### src/rtl/mem_stage_mt.sv
`default_nettype none
// ============================================================================
// Module      : mem_stage_mt
// Description : Multithreaded memory-access stage between EXE and WB. Drives
//               the data cache, replays a missing request from hold registers
//               while stalling upstream, aligns/extends loads, builds byte
//               enables and replicated data for stores, traps misaligned or
//               illegal-size accesses, registers the MEM/WB boundary and
//               counts cycles spent waiting on cache misses.
// Ports       : clk, rst (async, active high)
//               *_mem        instruction and sideband from EXE
//               flushMEM     squash the instruction currently in MEM
//               d_miss,
//               d_rd_data    data cache response
//               *_wb         registered MEM/WB boundary
//               ld_data_wb   aligned, extended load result
//               misalign_wb  misalignment / illegal-size trap
//               stall_mem    hold EXE/MEM and all upstream stages
//               d_rd, d_wr, d_addr, d_wr_data, d_be   data cache request
//               miss_cycles  saturating count of cycles in the MISS state
// Revision    : 1.0 - initial release
// ============================================================================
module mem_stage_mt #(
    parameter int XLEN  = 32,
    parameter int TRD_W = 3,
    parameter int CNT_W = 16
) (
    input  logic                clk,
    input  logic                rst,
    input  logic [XLEN-1:0]     d_addr_mem,
    input  logic [31:0]         ins_mem,
    input  logic [XLEN-1:0]     pc_mem,
    input  logic [XLEN-1:0]     new_pc_mem,
    input  logic [XLEN-1:0]     new_data_mem,
    input  logic [XLEN-1:0]     exe_data_mem,
    input  logic [TRD_W-1:0]    trd_mem,
    input  logic [TRD_W-1:0]    obj_trd_mem,
    input  logic [4:0]          reg_wr_mem,
    input  logic                wr_en_mem,
    input  logic                wb_sel_mem,
    input  logic [2:0]          trd_ctrl_mem,
    input  logic [1:0]          mem_ctrl_mem,
    input  logic [1:0]          mem_size_mem,
    input  logic                mem_sext_mem,
    input  logic                flushMEM,
    input  logic                d_miss,
    input  logic [XLEN-1:0]     d_rd_data,
    output logic [31:0]         ins_wb,
    output logic [XLEN-1:0]     pc_wb,
    output logic [XLEN-1:0]     exe_data_wb,
    output logic [TRD_W-1:0]    trd_wb,
    output logic [4:0]          reg_wr_wb,
    output logic                wr_en_wb,
    output logic [2:0]          trd_ctrl_wb,
    output logic [TRD_W-1:0]    obj_trd_wb,
    output logic                wb_sel_wb,
    output logic [XLEN-1:0]     new_pc_wb,
    output logic [XLEN-1:0]     new_data_wb,
    output logic [XLEN-1:0]     ld_data_wb,
    output logic                misalign_wb,
    output logic                stall_mem,
    output logic                d_rd,
    output logic                d_wr,
    output logic [XLEN-1:0]     d_addr,
    output logic [XLEN-1:0]     d_wr_data,
    output logic [XLEN/8-1:0]   d_be,
    output logic [CNT_W-1:0]    miss_cycles
);

    localparam int NB  = XLEN / 8;
    localparam int OFF = $clog2(NB);
    localparam logic [NB:0]     c_BE_ONE = {{NB{1'b0}}, 1'b1};
    localparam logic [XLEN-1:0] c_X_ONE  = {{(XLEN-1){1'b0}}, 1'b1};

    typedef enum logic [0:0] {S_IDLE = 1'b0, S_MISS = 1'b1} state_t;

    typedef struct packed {
        logic [31:0]      ins;
        logic [XLEN-1:0]  pc;
        logic [XLEN-1:0]  new_pc;
        logic [XLEN-1:0]  new_data;
        logic [XLEN-1:0]  exe_data;
        logic [XLEN-1:0]  ld_data;
        logic [TRD_W-1:0] trd;
        logic [TRD_W-1:0] obj_trd;
        logic [4:0]       reg_wr;
        logic             wr_en;
        logic             wb_sel;
        logic [2:0]       trd_ctrl;
        logic             misalign;
    } wb_t;

    // Select the size-aligned lane, then sign/zero-extend it to XLEN.
    function automatic logic [XLEN-1:0] f_load(input logic [XLEN-1:0] data,
                                               input logic [OFF-1:0]  lane,
                                               input logic [1:0]      size,
                                               input logic            sext);
        logic [XLEN-1:0] sh, mask, top;
        int              bits;
        sh   = data >> {lane, 3'b000};
        bits = 8 << size;
        mask = (bits >= XLEN) ? '1 : ((c_X_ONE << bits) - c_X_ONE);
        top  = mask ^ (mask >> 1);   // sign-bit position of the lane
        return (sh & mask) | ((sext && ((sh & top) != '0)) ? ~mask : '0);
    endfunction

    // Replicate the low size bytes of the store data across every byte lane.
    function automatic logic [XLEN-1:0] f_wdata(input logic [XLEN-1:0] data,
                                                input logic [1:0]      size);
        logic [XLEN-1:0] r;
        int              j;
        r = '0;
        for (int i = 0; i < NB; i++) begin
            j = i & ((1 << size) - 1);
            r[i*8 +: 8] = data[j*8 +: 8];
        end
        return r;
    endfunction

    function automatic logic [NB-1:0] f_be(input logic [OFF-1:0] lane,
                                           input logic [1:0]     size);
        logic [NB:0] ones;
        ones = (c_BE_ONE << (1 << size)) - c_BE_ONE;
        return ones[NB-1:0] << lane;
    endfunction

    state_t              r_state, w_nxt;
    wb_t                 r_wb, r_hold, w_in, w_wb_nxt;
    logic [XLEN-1:0]     r_h_addr, r_h_wdata;
    logic [NB-1:0]       r_h_be;
    logic [1:0]          r_h_size;
    logic                r_h_sext, r_h_rd, r_h_wr;
    logic [CNT_W-1:0]    r_cnt;

    logic                w_is_acc, w_mis_raw, w_mis, w_acc, w_cap, w_stall, w_rd, w_wr;
    logic [XLEN-1:0]     w_addr, w_wdata, w_st_data, w_ld_idle, w_ld_hold;
    logic [NB-1:0]       w_be, w_st_be;

    assign w_is_acc = (mem_ctrl_mem == 2'b01) || (mem_ctrl_mem == 2'b10);

    always_comb begin
        w_mis_raw = 1'b0;
        case (mem_size_mem)
            2'b01:   w_mis_raw = d_addr_mem[0];
            2'b10:   w_mis_raw = (d_addr_mem[1:0] != 2'b00);
            2'b11:   w_mis_raw = (XLEN == 32) || (d_addr_mem[2:0] != 3'b000);
            default: w_mis_raw = 1'b0;
        endcase
    end

    assign w_mis     = w_is_acc & w_mis_raw;
    assign w_acc     = w_is_acc & ~flushMEM & ~w_mis;
    assign w_st_data = f_wdata(exe_data_mem, mem_size_mem);
    assign w_st_be   = f_be(d_addr_mem[OFF-1:0], mem_size_mem);
    assign w_ld_idle = f_load(d_rd_data, d_addr_mem[OFF-1:0], mem_size_mem, mem_sext_mem);
    assign w_ld_hold = f_load(d_rd_data, r_h_addr[OFF-1:0], r_h_size, r_h_sext);

    always_comb begin
        w_in          = '0;
        w_in.ins      = ins_mem;
        w_in.pc       = pc_mem;
        w_in.new_pc   = new_pc_mem;
        w_in.new_data = new_data_mem;
        w_in.exe_data = exe_data_mem;
        w_in.ld_data  = w_ld_idle;
        w_in.trd      = trd_mem;
        w_in.obj_trd  = obj_trd_mem;
        w_in.reg_wr   = reg_wr_mem;
        w_in.wr_en    = wr_en_mem & ~w_mis;   // a trapped access never writes the RF
        w_in.wb_sel   = wb_sel_mem;
        w_in.trd_ctrl = trd_ctrl_mem;
        w_in.misalign = w_mis;
    end

    always_comb begin
        w_nxt    = r_state;
        w_wb_nxt = '0;
        w_cap    = 1'b0;
        w_stall  = 1'b0;
        w_rd     = 1'b0;
        w_wr     = 1'b0;
        w_addr   = {d_addr_mem[XLEN-1:OFF], {OFF{1'b0}}};
        w_wdata  = w_st_data;
        w_be     = w_st_be;
        case (r_state)
            S_IDLE: begin
                w_rd = w_acc & mem_ctrl_mem[0];
                w_wr = w_acc & mem_ctrl_mem[1];
                if (w_acc && d_miss) begin
                    w_nxt   = S_MISS;
                    w_cap   = 1'b1;
                    w_stall = 1'b1;
                end else if (!flushMEM) begin
                    w_wb_nxt = w_in;
                end
            end
            S_MISS: begin
                w_addr  = {r_h_addr[XLEN-1:OFF], {OFF{1'b0}}};
                w_wdata = r_h_wdata;
                w_be    = r_h_be;
                if (flushMEM) begin
                    w_nxt = S_IDLE;   // abort: request dropped, WB gets a bubble
                end else begin
                    w_rd = r_h_rd;
                    w_wr = r_h_wr;
                    if (d_miss) begin
                        w_stall = 1'b1;
                    end else begin
                        // Completing cycle: upstream advances on this same edge.
                        w_nxt            = S_IDLE;
                        w_wb_nxt         = r_hold;
                        w_wb_nxt.ld_data = w_ld_hold;
                    end
                end
            end
            default: w_nxt = S_IDLE;
        endcase
    end

    always_ff @(posedge clk or posedge rst) begin
        if (rst) begin
            r_state   <= S_IDLE;
            r_wb      <= '0;
            r_hold    <= '0;
            r_h_addr  <= '0;
            r_h_wdata <= '0;
            r_h_be    <= '0;
            r_h_size  <= '0;
            r_h_sext  <= 1'b0;
            r_h_rd    <= 1'b0;
            r_h_wr    <= 1'b0;
            r_cnt     <= '0;
        end else begin
            r_state <= w_nxt;
            r_wb    <= w_wb_nxt;
            if (w_cap) begin
                r_hold    <= w_in;
                r_h_addr  <= d_addr_mem;
                r_h_wdata <= w_st_data;
                r_h_be    <= w_st_be;
                r_h_size  <= mem_size_mem;
                r_h_sext  <= mem_sext_mem;
                r_h_rd    <= mem_ctrl_mem[0];
                r_h_wr    <= mem_ctrl_mem[1];
            end
            if ((r_state == S_MISS) && (r_cnt != '1)) begin
                r_cnt <= r_cnt + 1'b1;
            end
        end
    end

    // Cache-facing outputs are forced quiet while reset is asserted.
    assign d_rd      = w_rd & ~rst;
    assign d_wr      = w_wr & ~rst;
    assign stall_mem = w_stall & ~rst;
    assign d_be      = (w_wr && !rst) ? w_be : '0;
    assign d_addr    = rst ? '0 : w_addr;
    assign d_wr_data = rst ? '0 : w_wdata;

    assign ins_wb      = r_wb.ins;
    assign pc_wb       = r_wb.pc;
    assign exe_data_wb = r_wb.exe_data;
    assign trd_wb      = r_wb.trd;
    assign reg_wr_wb   = r_wb.reg_wr;
    assign wr_en_wb    = r_wb.wr_en;
    assign trd_ctrl_wb = r_wb.trd_ctrl;
    assign obj_trd_wb  = r_wb.obj_trd;
    assign wb_sel_wb   = r_wb.wb_sel;
    assign new_pc_wb   = r_wb.new_pc;
    assign new_data_wb = r_wb.new_data;
    assign ld_data_wb  = r_wb.ld_data;
    assign misalign_wb = r_wb.misalign;
    assign miss_cycles = r_cnt;

endmodule
`default_nettype wire

### config.mk
export PLATFORM = ihp-sg13g2
export DESIGN_NAME = mem_stage_mt
export DESIGN_NICKNAME = d
export VERILOG_FILES = /design/src/rtl/mem_stage_mt.sv
export SDC_FILE = /design/constraint.sdc
export NUM_CORES = 1
export LEC_CHECK = 0
export BUFFER_PORTS_ARGS = -buffer_cell sg13g2_buf_2
export CAP_MARGIN = 20
export CORE_AREA = 25 25 290 293
export CTS_CLUSTER_DIAMETER = 80
export CTS_CLUSTER_SIZE = 6
export DETAILED_ROUTE_END_ITERATION = 16
export DIE_AREA = 0 0 315 318
export GPL_TIMING_DRIVEN = 0
export PLACE_DENSITY = 0.82
export SLEW_MARGIN = 20
export SYNTH_ARGS = -nofsm -noshare
export SYNTH_HDL_FRONTEND = slang
export SYNTH_SLANG_ARGS = --single-unit
### constraint.sdc
create_clock -name clk -period 12.82 [get_ports clk]
set_input_delay 1.923 -clock clk [delete_from_list [all_inputs] [get_ports clk]]
set_output_delay 1.923 -clock clk [all_outputs]
set_load 0.005 [all_outputs]
==> results of run 1 <==
## through the flow
step / cell area, sq um / worst slack (ns) / power [mW]
floorplan: 37600 / 1.47 / 2.72
global placement: 42400 / -1.19 / 2.89
detailed placement: 43800 / 7.33 / 2.86
CTS: 48300 / 7.31 / 4.45
global route: 48300 / 7.19 / 4.57
finish: 48300 / 7.37 / 4.46
## cell usage after synthesis
master    count
dfrbpq_1    468
mux2_1      273
a22oi_1     199
inv_1       191
nand2_1     178
a21oi_1     110
buf_1        71
o21ai_1      58
nor2_1       33
buf_8        31
and2_1       26
nor2b_1      24
buf_2        18
buf_4        17
a21o_1       15
nand3_1      14
a221oi_1     11
buf_16       10
nor3_1        9
and4_1        3
nand2b_1      3
nand3b_1      3
a21oi_2       2
and3_1        2
nand4_1       2
nor3_2        2
or2_1         2
xnor2_1       2
xor2_1        2
inv_2         1
mux4_1        1
tielo         1
## worst register-to-register path, stage by stage, from the launching register on
cell and delay, ns:
dfrbpq_1 0.18, buf_8 0.08, nor2_1 0.08, nand3_1 0.06, buf_4 0.11, buf_16 0.08
buf_1 0.46, buf_16 0.21, buf_1 0.38, mux2_1 0.28
## cells by family (layout without fill, tap and decap cells)
| kind of cell | Yosys count | after routing | synth area share |
|---|---|---|---|
| buffers and inverters | 339 | 1166 | 0.0840 |
| XOR/XNOR | 4 | 4 | 0.00154 |
| other | 1 | 2 | 0.000193 |
| AO/OA/AOI/OAI | 395 | 395 | 0.108 |
| AND/OR/NAND/NOR | 301 | 301 | 0.0638 |
| flip-flops | 468 | 468 | 0.610 |
| multiplexers | 274 | 274 | 0.133 |
## area by class of cell
cell class              instances  area (sq um)  area share
clock buffers                  98          4400      0.0912
multi-input cells             974         11500       0.239
tie cells                       2          14.5    0.000301
repair buffers                726          6220       0.129
clock inverters                 3          16.3    0.000338
plain buffers                 147          2110      0.0437
inverters                     192          1050      0.0217
flip-flops and latches        468         22900       0.475
## flip-flops by register name, summed over array words and instances (netlist names), 2 cells and up
signal       cells
new_pc_wb       32
reg_wr_wb        5
new_data_wb     32
exe_data_wb     32
miss_cycles     16
pc_wb           32
ins_wb          32
r_h_size         2
r_h_addr        32
obj_trd_wb       3
r_hold         177
ld_data_wb      32
trd_wb           3
r_h_be           4
r_h_wdata       24
trd_ctrl_wb      3
## worst paths after layout
| path | from | end | slack (ns) | cells after the start |
|---|---|---|---|---|
| max | rst | stall_mem | 7.37 | 10 |
| min | r_hold[0] | r_hold[0] | 0.28 | 1 |
| max reg2reg | r_state | r_hold[112] | 10.77 | 9 |
| min reg2reg | r_hold[0] | r_hold[0] | 0.28 | 1 |
| max in group asynchronous | rst | r_hold[169] | 9.33 | 10 |
| min in group asynchronous | rst | r_hold[75] | 2.40 | 5 |
## metal layers
layer | vias up | wire [um] | GRT usage
Metal5 | - | 88 | 0
Metal4 | 19 | 5430 | 0.00446
Metal3 | 814 | 49800 | 0.222
Metal2 | 8565 | 51300 | 0.321
Metal1 | 8143 | - | -
## report_power, final
part	switching, mW	internal [mW]
logic	0.210	0.231
clock network	0.491	1.10
registers	0.101	2.33
==> metrics, run 1 <==
run status=finished, violations left; failing checks=fanout limit; post-synth cell types=32; cell area after synthesis=37,600 sq um; Die Wd=315 um; die area=100,000 sq um; Clock Tree Buf Depth=3; # rows=70; Taps Inserted=0; crit path DAT=3.53 ns; DP HPWL=81.3 mm; Synth Warn #=1; via/cell ratio=6.72; largest net degree at the start of global routing=17; sequential area share after synthesis=0.610; CP max stage cell=buf_1; core area=70,000 sq um; first-pass GRT wire length=151 mm; Mapped Avg Cell Area=21.1 sq um; max-slew violation count=0; final std cells w/o fill=2,610; worst-skew pair later-pin latency=0.42 ns; setup_tns=0 ns; Synth area leader=dfrbpq_1; Final GP Congestion=0.629; crit path launch type=input port; Crit path buffers/inverters=9; nets@finish=2,856; clk sinks=468; Pre-antenna DRT Iters=7; Final Cycle Share=0.425; post-synth top area share=0.610; Leak Pwr=1820 nW; hold-fix buffers at CTS=0; Critical Path RT=10.90 ns; CP endpoint kind=output pin; CP delay by family, top=buffers and inverters; maximum vdd drop=1480 uV; Antenna diodes=0; gr usage total=0.135; H-Tree Depth=4; Max Cap Viol=0; Critical Path Fanout Max=8; Ports=545; post-route ant nets=0; RSZ-0062 raised after global routing=false; Resized cells post-CTS=0; most frequent cells in the layout=541 x buf_2, 468 x dfrbpq_1, 274 x buf_1; WHS=0.278 ns; hold crit path type=reg2reg; Port Buffers=523; share of cells above drive strength 1=0.269; most common cell after layout, fill and taps aside=buf_2; Mapped Cells=1,782; final setup fails=0; post-route minimum period=5.45 ns; dpl cells=2,509; synthesized flop and latch total=468; grt ovf=0; critical path class=in2out; Residual DRC=0; Initial Util=0.537; final WL=107 mm; dominant cells by area after synthesis=dfrbpq_1 61%, mux2_1 13%, a22oi_1 5.7%; Critical Path Max Stage Delay=0.25 ns; Worst-Margin Slew=0.596 ns; Finished Core Util=0.690; Worst-path clk slew=0.02 ns; fillers=2,865; vias=17,500; 1st-iter DRT viols=1,401; vias in the first global route=17,500; max-fanout violation count=1; Cell Pwr Density=92.5 nW/um^2; Die Height=318 um; setup repair bufs after CTS=0; CTS Buf Count=96; CTS tree=built; routed len/inst=40.8 um; most used cell, CP=buf_1; headroom to the max-slew limit=0.762; initial antenna violation count=0; Layout area overhead=28.3%; Clock Skews=0.0138 ns; endpoints failing hold=0; clock root buffer=buf_8; CP Cell Sequence=buf_2, buf_1, buf_1, inv_1, buf_1, buf_1, buf_1, buf_1, and2_1, buf_2; Max Fclk=184 MHz
Power figures use the tool's default switching activity.
==> run 2: changes to the inputs <==
- clock period: 12.82 -> 5.3 ns (I/O delays scaled with it)
==> run 2 against run 1 <==
Compared with the run above: critical path depth unchanged; the flow still finishes with violations (fanout limit); combinational power up 140%; via count about the same; count of clock-buffer cells in the layout down 1; sequential cell count unchanged; total power up 140%; global-route usage up 0.15 points; largest cell class unchanged; worst setup slack worse by 5.3 ns; non-clock buffer count up 1.
==> metrics, run 2 (synthesis gave the netlist of run 1 again) <==
Clock Tree Buf Depth=3; RSZ-0062 raised after global routing=false; fillers=2,867; Final Cycle Share=0.603; vias=17,500; FF+latch area=22,900 sq um; Placement Setup Slack=2.10 ns; Pre-antenna DRT Iters=5; Max Cap Viol=0; max-fanout violation count=1; Final GP Congestion=0.634; share of cells above drive strength 1=0.270; vias in the first global route=17,600; routed length on Metal2=53.3 mm; Worst R2R Path Depth=11; hold crit path type=reg2reg; DP HPWL=83.1 mm; most frequent cells in the layout=541 x buf_2, 468 x dfrbpq_1, 275 x buf_1; CTS Buf Count=96; nets@finish=2,857; placed cell area=43,800 sq um; Layout area overhead=28.3%; Die Wd=315 um; failing checks=fanout limit; post-route ant nets=0; instance count on the critical path=10; Residual DRC=0; hold-fix buffers at CTS=0; setup repair bufs after CTS=0; clk sinks=468; most common cell after layout, fill and taps aside=buf_2; initial antenna violation count=0; Initial Util=0.537; design area=48,200 sq um; die area=100,000 sq um; Ports=545; Taps Inserted=0; setup_tns=0 ns; worst-skew pair later-pin latency=0.41 ns; via/cell ratio=6.72; core area=70,000 sq um; critical path class=in2out; final WL=108 mm; CP max stage cell=buf_1; area of the multi-input gates=11,500 sq um; CP delay by family, top=buffers and inverters; Resized cells post-CTS=0; Worst-Margin Slew=0.571 ns; H-Tree Depth=4; final setup fails=0; gr usage total=0.136; total power draw=10.8 mW; largest net degree at the start of global routing=17; 1st-iter DRT viols=1,326; Worst Hold Depth=1; Crit path buffers/inverters=9; CP Cell Sequence=buf_2, buf_1, buf_1, inv_4, buf_1, buf_1, buf_1, buf_1, and2_1, buf_2; crit path launch type=input port; maximum vdd drop=3540 uV; Critical Path Fanout Max=8; clock root buffer=buf_8; Max Fclk=313 MHz; post-route minimum period=3.20 ns; CP endpoint kind=output pin; run status=finished, violations left; max-slew violation count=0; Critical Path Max Stage Delay=0.26 ns; routed len/inst=41.5 um; Critical Path RT=4.51 ns; CTS tree=built; Finished Core Util=0.689; setup ws final=2.10 ns; first-pass GRT wire length=152 mm; grt ovf=0; Routed Metal4 length=5.23 mm; Cell Pwr Density=224 nW/um^2; Clock Skews=0.0108 ns; Leak Pwr=1820 nW; endpoints failing hold=0; max reg flops=177; Die Height=318 um; Port Buffers=523; Worst-path clk slew=0.02 ns; # rows=70; DR WL Metal3=49.7 mm; headroom to the max-slew limit=0.772; Reg with most FFs=r_hold; Top Metal Used=Metal5; Antenna diodes=0; most used cell, CP=buf_1; crit path DAT=2.40 ns
run 2: changes by cell type in the layout (fill, tap and decap cells not counted), sizes merged:
cell,change
inv,-1
run 2: power by group:
group / total, mW / switching (mW) / internal [mW]
logic: 1.08 / 0.517 / 0.560
registers: 5.87 / 0.236 / 5.63
clock network: 3.84 / 1.19 / 2.64
total: 10.8 / 1.95 / 8.84
run 2: per-stage QoR:
step / instances / hold WS, ns
after floorplan: 1783 / 0.255
after global placement: 2306 / 0.265
after detailed placement: 2510 / 0.275
after CTS: 2609 / 0.281
after global routing: 2609 / 0.286
final: 2609 / 0.274
run 2: path summary, 6_finish.rpt:
check,start,endpoint,slack [ns]
max,rst,stall_mem,2.10
min,r_hold[0],r_hold[0],0.27
max reg2reg,r_state,pc_wb[29],3.34
min reg2reg,r_hold[0],r_hold[0],0.27
max in group asynchronous,rst,ins_wb[14],3.19
min in group asynchronous,rst,r_hold[202],1.31
run 2: metal layers:
layer	vias up	global-route usage
Metal1	8141	-
Metal2	8542	0.327
Metal3	821	0.221
Metal4	25	0.00698
Metal5	-	0
run 2: final cells by class:
type	count	share of cell area
clock buffers	97	0.0907
inverters	192	0.0218
plain buffers	147	0.0437
repair buffers	727	0.129
tie cells	2	0.000301
flip-flops and latches	468	0.475
clock inverters	2	0.000376
multi-input cells	974	0.239
